### src/rtl/dm_copy_pkg.sv
// Shared types and default widths for the data-memory copy engine.
//   AW : word-address width (memory depth 2**AW)
//   DW : data word width
//   LW : length width, AW+1 so a full-memory length fits
package dm_copy_pkg;
  localparam int AW = 7;
  localparam int DW = 32;
  localparam int LW = 8;

  typedef enum logic [1:0] {IDLE, RD, WR, FIN} dm_copy_state_t;
  typedef enum logic {UP, DOWN} dm_copy_dir_t;
endpackage

### src/rtl/dm_copy_addr_gen.sv
// Source/destination pointer pair plus remaining-word counter.
//   clk, rst  : clock, async active-high reset
//   load      : capture src/dst/len and pick the copy direction
//   step      : advance both pointers one word and decrement the count
//   src, dst  : start word addresses
//   len       : word count, already clamped and non-zero when load=1
//   sptr_new  : source pointer as it will be after this edge (load or step)
//   dptr      : current destination pointer
//   last      : the word being written now is the final one
module dm_copy_addr_gen #(
  parameter int AW = dm_copy_pkg::AW,
  parameter int LW = dm_copy_pkg::LW
) (
  input  logic          clk,
  input  logic          rst,
  input  logic          load,
  input  logic          step,
  input  logic [AW-1:0] src,
  input  logic [AW-1:0] dst,
  input  logic [LW-1:0] len,
  output logic [AW-1:0] sptr_new,
  output logic [AW-1:0] dptr,
  output logic          last
);
  import dm_copy_pkg::*;

  dm_copy_dir_t  dir, dir_ld;
  logic [AW-1:0] sptr, diff, span;
  logic [AW-1:0] sptr_ld, dptr_ld, sptr_step, dptr_step;
  logic [LW-1:0] cnt;

  always_comb begin
    diff = dst - src;
    span = AW'(len - LW'(1));
    // Destination starts inside the source window (mod depth): walk from the
    // top end so no source word is overwritten before it is read.
    dir_ld    = ((dst != src) && (LW'(diff) < len)) ? DOWN : UP;
    sptr_ld   = (dir_ld == DOWN) ? src + span : src;
    dptr_ld   = (dir_ld == DOWN) ? dst + span : dst;
    sptr_step = (dir == DOWN) ? sptr - AW'(1) : sptr + AW'(1);
    dptr_step = (dir == DOWN) ? dptr - AW'(1) : dptr + AW'(1);
    sptr_new  = load ? sptr_ld : sptr_step;
  end

  always_ff @(posedge clk or posedge rst) begin
    if (rst) begin
      dir  <= UP;
      sptr <= '0;
      dptr <= '0;
      cnt  <= '0;
    end else if (load) begin
      dir  <= dir_ld;
      sptr <= sptr_ld;
      dptr <= dptr_ld;
      cnt  <= len;
    end else if (step) begin
      sptr <= sptr_step;
      dptr <= dptr_step;
      cnt  <= cnt - LW'(1);
    end
  end

  assign last = (cnt == LW'(1));
endmodule

### src/rtl/dm_copy_engine.sv
// Bus-master block copy (memmove semantics) inside the data memory.
//   clk, rst        : clock, async active-high reset
//   start           : 1-cycle request, honoured only in IDLE
//   src, dst, len   : copy parameters, sampled with start
//   busy            : high while words are being moved (RD/WR)
//   done            : 1-cycle completion pulse
//   dm_addr/rd/wr/wdata : memory port, all registered
//   dm_rdata        : memory read data, combinational from dm_addr
module dm_copy_engine #(
  parameter int AW = dm_copy_pkg::AW,
  parameter int DW = dm_copy_pkg::DW,
  parameter int LW = dm_copy_pkg::LW
) (
  input  logic          clk,
  input  logic          rst,
  input  logic          start,
  input  logic [AW-1:0] src,
  input  logic [AW-1:0] dst,
  input  logic [LW-1:0] len,
  output logic          busy,
  output logic          done,
  output logic [AW-1:0] dm_addr,
  output logic          dm_rd,
  output logic          dm_wr,
  output logic [DW-1:0] dm_wdata,
  input  logic [DW-1:0] dm_rdata
);
  import dm_copy_pkg::*;

  localparam logic [LW-1:0] MAX_LEN = LW'(2**AW);

  dm_copy_state_t state;
  logic [LW-1:0]  len_c;
  logic [AW-1:0]  sptr_new, dptr;
  logic           load, step, last;

  assign len_c = (len > MAX_LEN) ? MAX_LEN : len;
  assign load  = (state == IDLE) && start && (len_c != '0);
  assign step  = (state == WR);

  dm_copy_addr_gen #(.AW(AW), .LW(LW)) u_addr (
    .clk      (clk),
    .rst      (rst),
    .load     (load),
    .step     (step),
    .src      (src),
    .dst      (dst),
    .len      (len_c),
    .sptr_new (sptr_new),
    .dptr     (dptr),
    .last     (last)
  );

  // Outputs are set one edge ahead so they line up with the state they
  // belong to. dm_wdata doubles as the read-data latch: it captures the word
  // at the end of RD and is cleared again when WR ends.
  always_ff @(posedge clk or posedge rst) begin
    if (rst) begin
      state    <= IDLE;
      busy     <= 1'b0;
      done     <= 1'b0;
      dm_addr  <= '0;
      dm_rd    <= 1'b0;
      dm_wr    <= 1'b0;
      dm_wdata <= '0;
    end else begin
      case (state)
        IDLE: begin
          if (start) begin
            if (len_c == '0) begin
              state <= FIN;
              done  <= 1'b1;
            end else begin
              state   <= RD;
              busy    <= 1'b1;
              dm_rd   <= 1'b1;
              dm_addr <= sptr_new;
            end
          end
        end
        RD: begin
          state    <= WR;
          dm_rd    <= 1'b0;
          dm_wr    <= 1'b1;
          dm_addr  <= dptr;
          dm_wdata <= dm_rdata;
        end
        WR: begin
          dm_wr    <= 1'b0;
          dm_wdata <= '0;
          if (last) begin
            state   <= FIN;
            busy    <= 1'b0;
            done    <= 1'b1;
            dm_addr <= '0;
          end else begin
            state   <= RD;
            dm_rd   <= 1'b1;
            dm_addr <= sptr_new;
          end
        end
        FIN: begin
          state <= IDLE;
          done  <= 1'b0;
        end
        default: state <= IDLE;
      endcase
    end
  end
endmodule
### config.mk
export PLATFORM = ihp-sg13g2
export DESIGN_NAME = dm_copy_engine
export DESIGN_NICKNAME = d
export VERILOG_FILES = /design/src/rtl/dm_copy_pkg.sv /design/src/rtl/dm_copy_addr_gen.sv /design/src/rtl/dm_copy_engine.sv
export SDC_FILE = /design/constraint.sdc
export NUM_CORES = 1
export LEC_CHECK = 0
export BUFFER_PORTS_ARGS = -buffer_cell sg13g2_buf_2
export CAP_MARGIN = 20
export CORE_MARGIN = 20
export CORE_UTILIZATION = 45
export DETAILED_ROUTE_END_ITERATION = 10
export HOLD_SLACK_MARGIN = 0.05
export PLACE_DENSITY = 0.78
export REMOVE_ABC_BUFFERS = 1
export SYNTH_ARGS = -nofsm -noshare
export SYNTH_HDL_FRONTEND = slang
export SYNTH_SLANG_ARGS = --single-unit
### constraint.sdc
create_clock -name clk -period 1.8 [get_ports clk]
set_clock_uncertainty 0.05 [all_clocks]
set_input_delay 0.09 -clock clk [delete_from_list [all_inputs] [get_ports clk]]
set_output_delay 0.09 -clock clk [all_outputs]
set_load 0.03 [all_outputs]
==> impl_metrics.csv <==
group,metric,value,unit
finish,nNetsFinal,841,
detailed_routing,metal4_length,755,um
clocking,clk_path_buf_depth,2,
worst_setup_path,crit_path_max_fanout,8,
detailed_routing,wl_metal3,8700,um
synth,synth_comb_area_leader,"simple AND/OR/NAND/NOR gates",
global_routing,grt_pass1_vias,4789,
worst_setup_path,crit_chain,"buf_16, nand2b_2, a221oi_1, a21oi_2, o21ai_1, a221oi_1, xnor2_1, and4_1, nor4_2, buf_2, buf_8, nand2_2, xnor2_1, o21ai_1",
sta,finalHoldViolCount,0,
detailed_routing,routedWlPerCell,24.5,um
clocking,tritoncts,"done",
detailed_routing,vias,4850,
sta,max_freq,564,MHz
detailed_routing,ant_nets,0,
synth,synthSimpleGateAreaFrac,22.2,%
synth,postSynthCellCount,579,
worst_setup_path,required,1.95,ns
worst_setup_path,reg2reg_to,"dm_addr[1]",
sta,tns,0,ns
detailed_routing,dr.max_layer_used,"Metal5",
synth,synthMuxAreaShare,1.32,%
synth,synth_area_leaders,"dfrbpq_1 (40%), o21ai_1 (6.5%), xnor2_1 (5.6%), a21oi_1 (5.0%), nand2_1 (4.7%)",
finish,layout_common_cells,"buf_2 (106), buf_1 (80), dfrbpq_1 (68)",
clocking,clkLatencyLatePin,0.33,ns
detailed_routing,routed_wl,19400,um
finish,layout_commonest_cell,"buf_2",
global_routing,grt_remaining_overflow,0,
finish,diodes,0,
worst_setup_path,rr_startpoint,"state[1]",
sta,grt_setup_unrepaired,"true",
worst_setup_path,reg2regPathDepth,6,
placed_design,post-dp-hpwl,14500,um
synth,synth_xor_area_share,9.30,%
synth,seq_area_frac_synth,40.3,%
global_routing,antenna_found_initial,0,
pwr,pwr-share-seq,46.1,%
sta,worst_slack,0.0279,ns
sta,slew_viol_final,0,
sta,finalCritPeriodShare,98.5,%
worst_setup_path,critPathArrivalTime,1.92,ns
finish,utilization,59.4,%
worst_setup_path,cp-endpoint,"u_addr.sptr[2]",
worst_setup_path,critPathLaunchType,"input pin",
synth,yosys_warnings,1,
sta,slew_headroom,85.0,%
sta,whs,0.0654,ns
worst_setup_path,cpMaxStageDelayCell,"a221oi_1",
placed_design,gp_congestion,0.562,
detailed_routing,first_pass_iters,4,
clocking,path_clk_slew,0.03,ns
floorplanning,die_h,176,um
detailed_routing,vias_per_cell,6.11,
pwr,switchingPower,0.00253,W
synth,synth.avg_cell_area,14.3,um2
sta,drv_fanout,1,
floorplanning,die_w,176,um
clocking,cts_sinks,68,
pwr,power_density,697,nW/um2
worst_setup_path,cp.depth,14,
detailed_routing,drc_errors,0,
synth,syn_area,8280,um2
flow_run,cap_violations,0,
worst_setup_path,r2r_slack,0.42,ns
clocking,cts_made_buffers,17,
clocking,htree_levels,4,
pwr,power_report.internal_total,0.00488,W
worst_hold_path,hp-class,"input pin to flip-flop",
floorplanning,rows,35,
synth,yosys.area.top_type,"dfrbpq_1",
floorplanning,die_area,30800,um2
synth,synth_top_area_share,40.3,%
floorplanning,ios,100,
pwr,p_leak,527,nW
placed_design,portBuffers,99,
floorplanning,n_tap_cell,0,
outcome,status,"finished with violations",
floorplanning,core_area,17900,um2
detailed_routing,drtIter0Drc,251,
pwr,ir_drop,15.7,mV
pwr,combPwrFrac,38.7,%
worst_setup_path,end_kind,"flip-flop",
placed_design,preCtsSetupSlack,-0.317,ns
clocking,cts_root_buf,"buf_4",
floorplanning,start_util,46.2,%
synth,synth_compound_area_share,18.8,%
worst_setup_path,cp_top_family,"compound AO/OA/AOI/OAI gates",
worst_setup_path,slowest_delay,0.27,ns
finish,syn_to_final_growth,28.6,%
synth,yosysUniqueCellTypes,34,
pwr,power,0.00742,W
pwr,p_sw_share,34.2,%
worst_setup_path,cp.buffers_inverters,3,
worst_setup_path,critPathLaunch,"src[1]",
pwr,p_clk_share,15.3,%
finish,drive_above_1_share,17.5,%
global_routing,grt_max_degree,17,
worst_setup_path,path_class,"input pin to flip-flop",
sta,worst_pin_slew,0.377,ns
sta,finalCriticalPeriod,1.77,ns
global_routing,grt_first_pass_wirelength,30100,um
synth,ys_ff_latch,68,
global_routing,grt_usage,8.33,%
detailed_routing,wl_metal2,9980,um
sta,setup_viol,0,
outcome,violations,"max-fanout violations",
cells in the mapped netlist (all sizes together):
library cell	n
a21o	9
a21oi	47
a221oi	12
a22oi	28
and2	9
and3	1
and4	5
buf	46
dfrbpq	68
inv	39
mux2	6
nand2	54
nand2b	16
nand3	21
nand3b	4
nand4	6
nor2	47
nor2b	27
nor3	10
nor4	4
o21ai	59
or2	4
or3	3
or4	1
xnor2	32
xor2	21
worst min path at each step:
stage / start / end / slack, ns / depth (start not counted)
after floorplan: start / state[0] / 0.16 / 2
after global placement: dm_wdata[25] / dm_wdata[25] / 0.23 / 2
after detailed placement: dm_rdata[6] / dm_wdata[6] / 0.24 / 3
after CTS: dst[2] / u_addr.dptr[2] / 0.05 / 5
after global routing: dst[2] / u_addr.dptr[2] / 0.06 / 5
final: dst[2] / u_addr.dptr[2] / 0.07 / 5
layer usage:
| metal | track usage [%] | vias up |
|---|---|---|
| Metal1 | - | 2443 |
| Metal2 | 21.4 | 2255 |
| Metal3 | 12.7 | 148 |
| Metal4 | 0.221 | 4 |
| Metal5 | 0 | - |
power groups by stage:
stage               clock, W  combinational, W  sequential, W
finish               0.00113           0.00287        0.00342
global route         0.00121           0.00315        0.00347
CTS                  0.00114           0.00281        0.00340
detailed placement         0           0.00273        0.00342
global placement           0           0.00265        0.00339
floorplan                  0           0.00139        0.00377
repair_timing:
item	4_1_cts	5_1_grt
endpoints found under the setup margin	0	20
hold buffers	43	0
resized for setup	0	16
setup buffers	0	5
hold endpoints to repair	46	0
tightest hold or removal path, stage by stage:
cell     delay [ns]
buf_2          0.06
inv_1          0.04
buf_1          0.09
xnor2_1        0.08
a21oi_1        0.05
layout make-up:
type / count / area (um2)
multi-input combinational: 426 / 4310
sequential: 68 / 3330
timing repair buffer: 232 / 2330
clock inverter: 12 / 65.3
clock buffer: 17 / 392
inverter: 39 / 212
fill: 959 / 7270
cells by family (layout without fill, tap and decap cells):
| group | count (synthesis) | count (layout) |
|---|---|---|
| mux | 6 | 6 |
| flops | 68 | 68 |
| xor+xnor | 53 | 53 |
| simple gates | 212 | 212 |
| buf+inv | 85 | 300 |
| compound gates | 155 | 155 |
per-stage QoR:
step                std cells  area [um2]
global placement          717        9350
global route              794       10600
finish                    794       10600
CTS                       789       10500
detailed placement        717        9350
floorplan                 533        7820
sequential cells by signal, indices dropped and copies added, names as in the netlist:
register,flops
dm_addr,7
u_addr.dir,1
u_addr.cnt,8
state,2
u_addr.dptr,7
busy,1
dm_rd,1
done,1
dm_wr,1
u_addr.sptr,7
dm_wdata,32
Note: power is estimated with default switching activity, not from simulation.
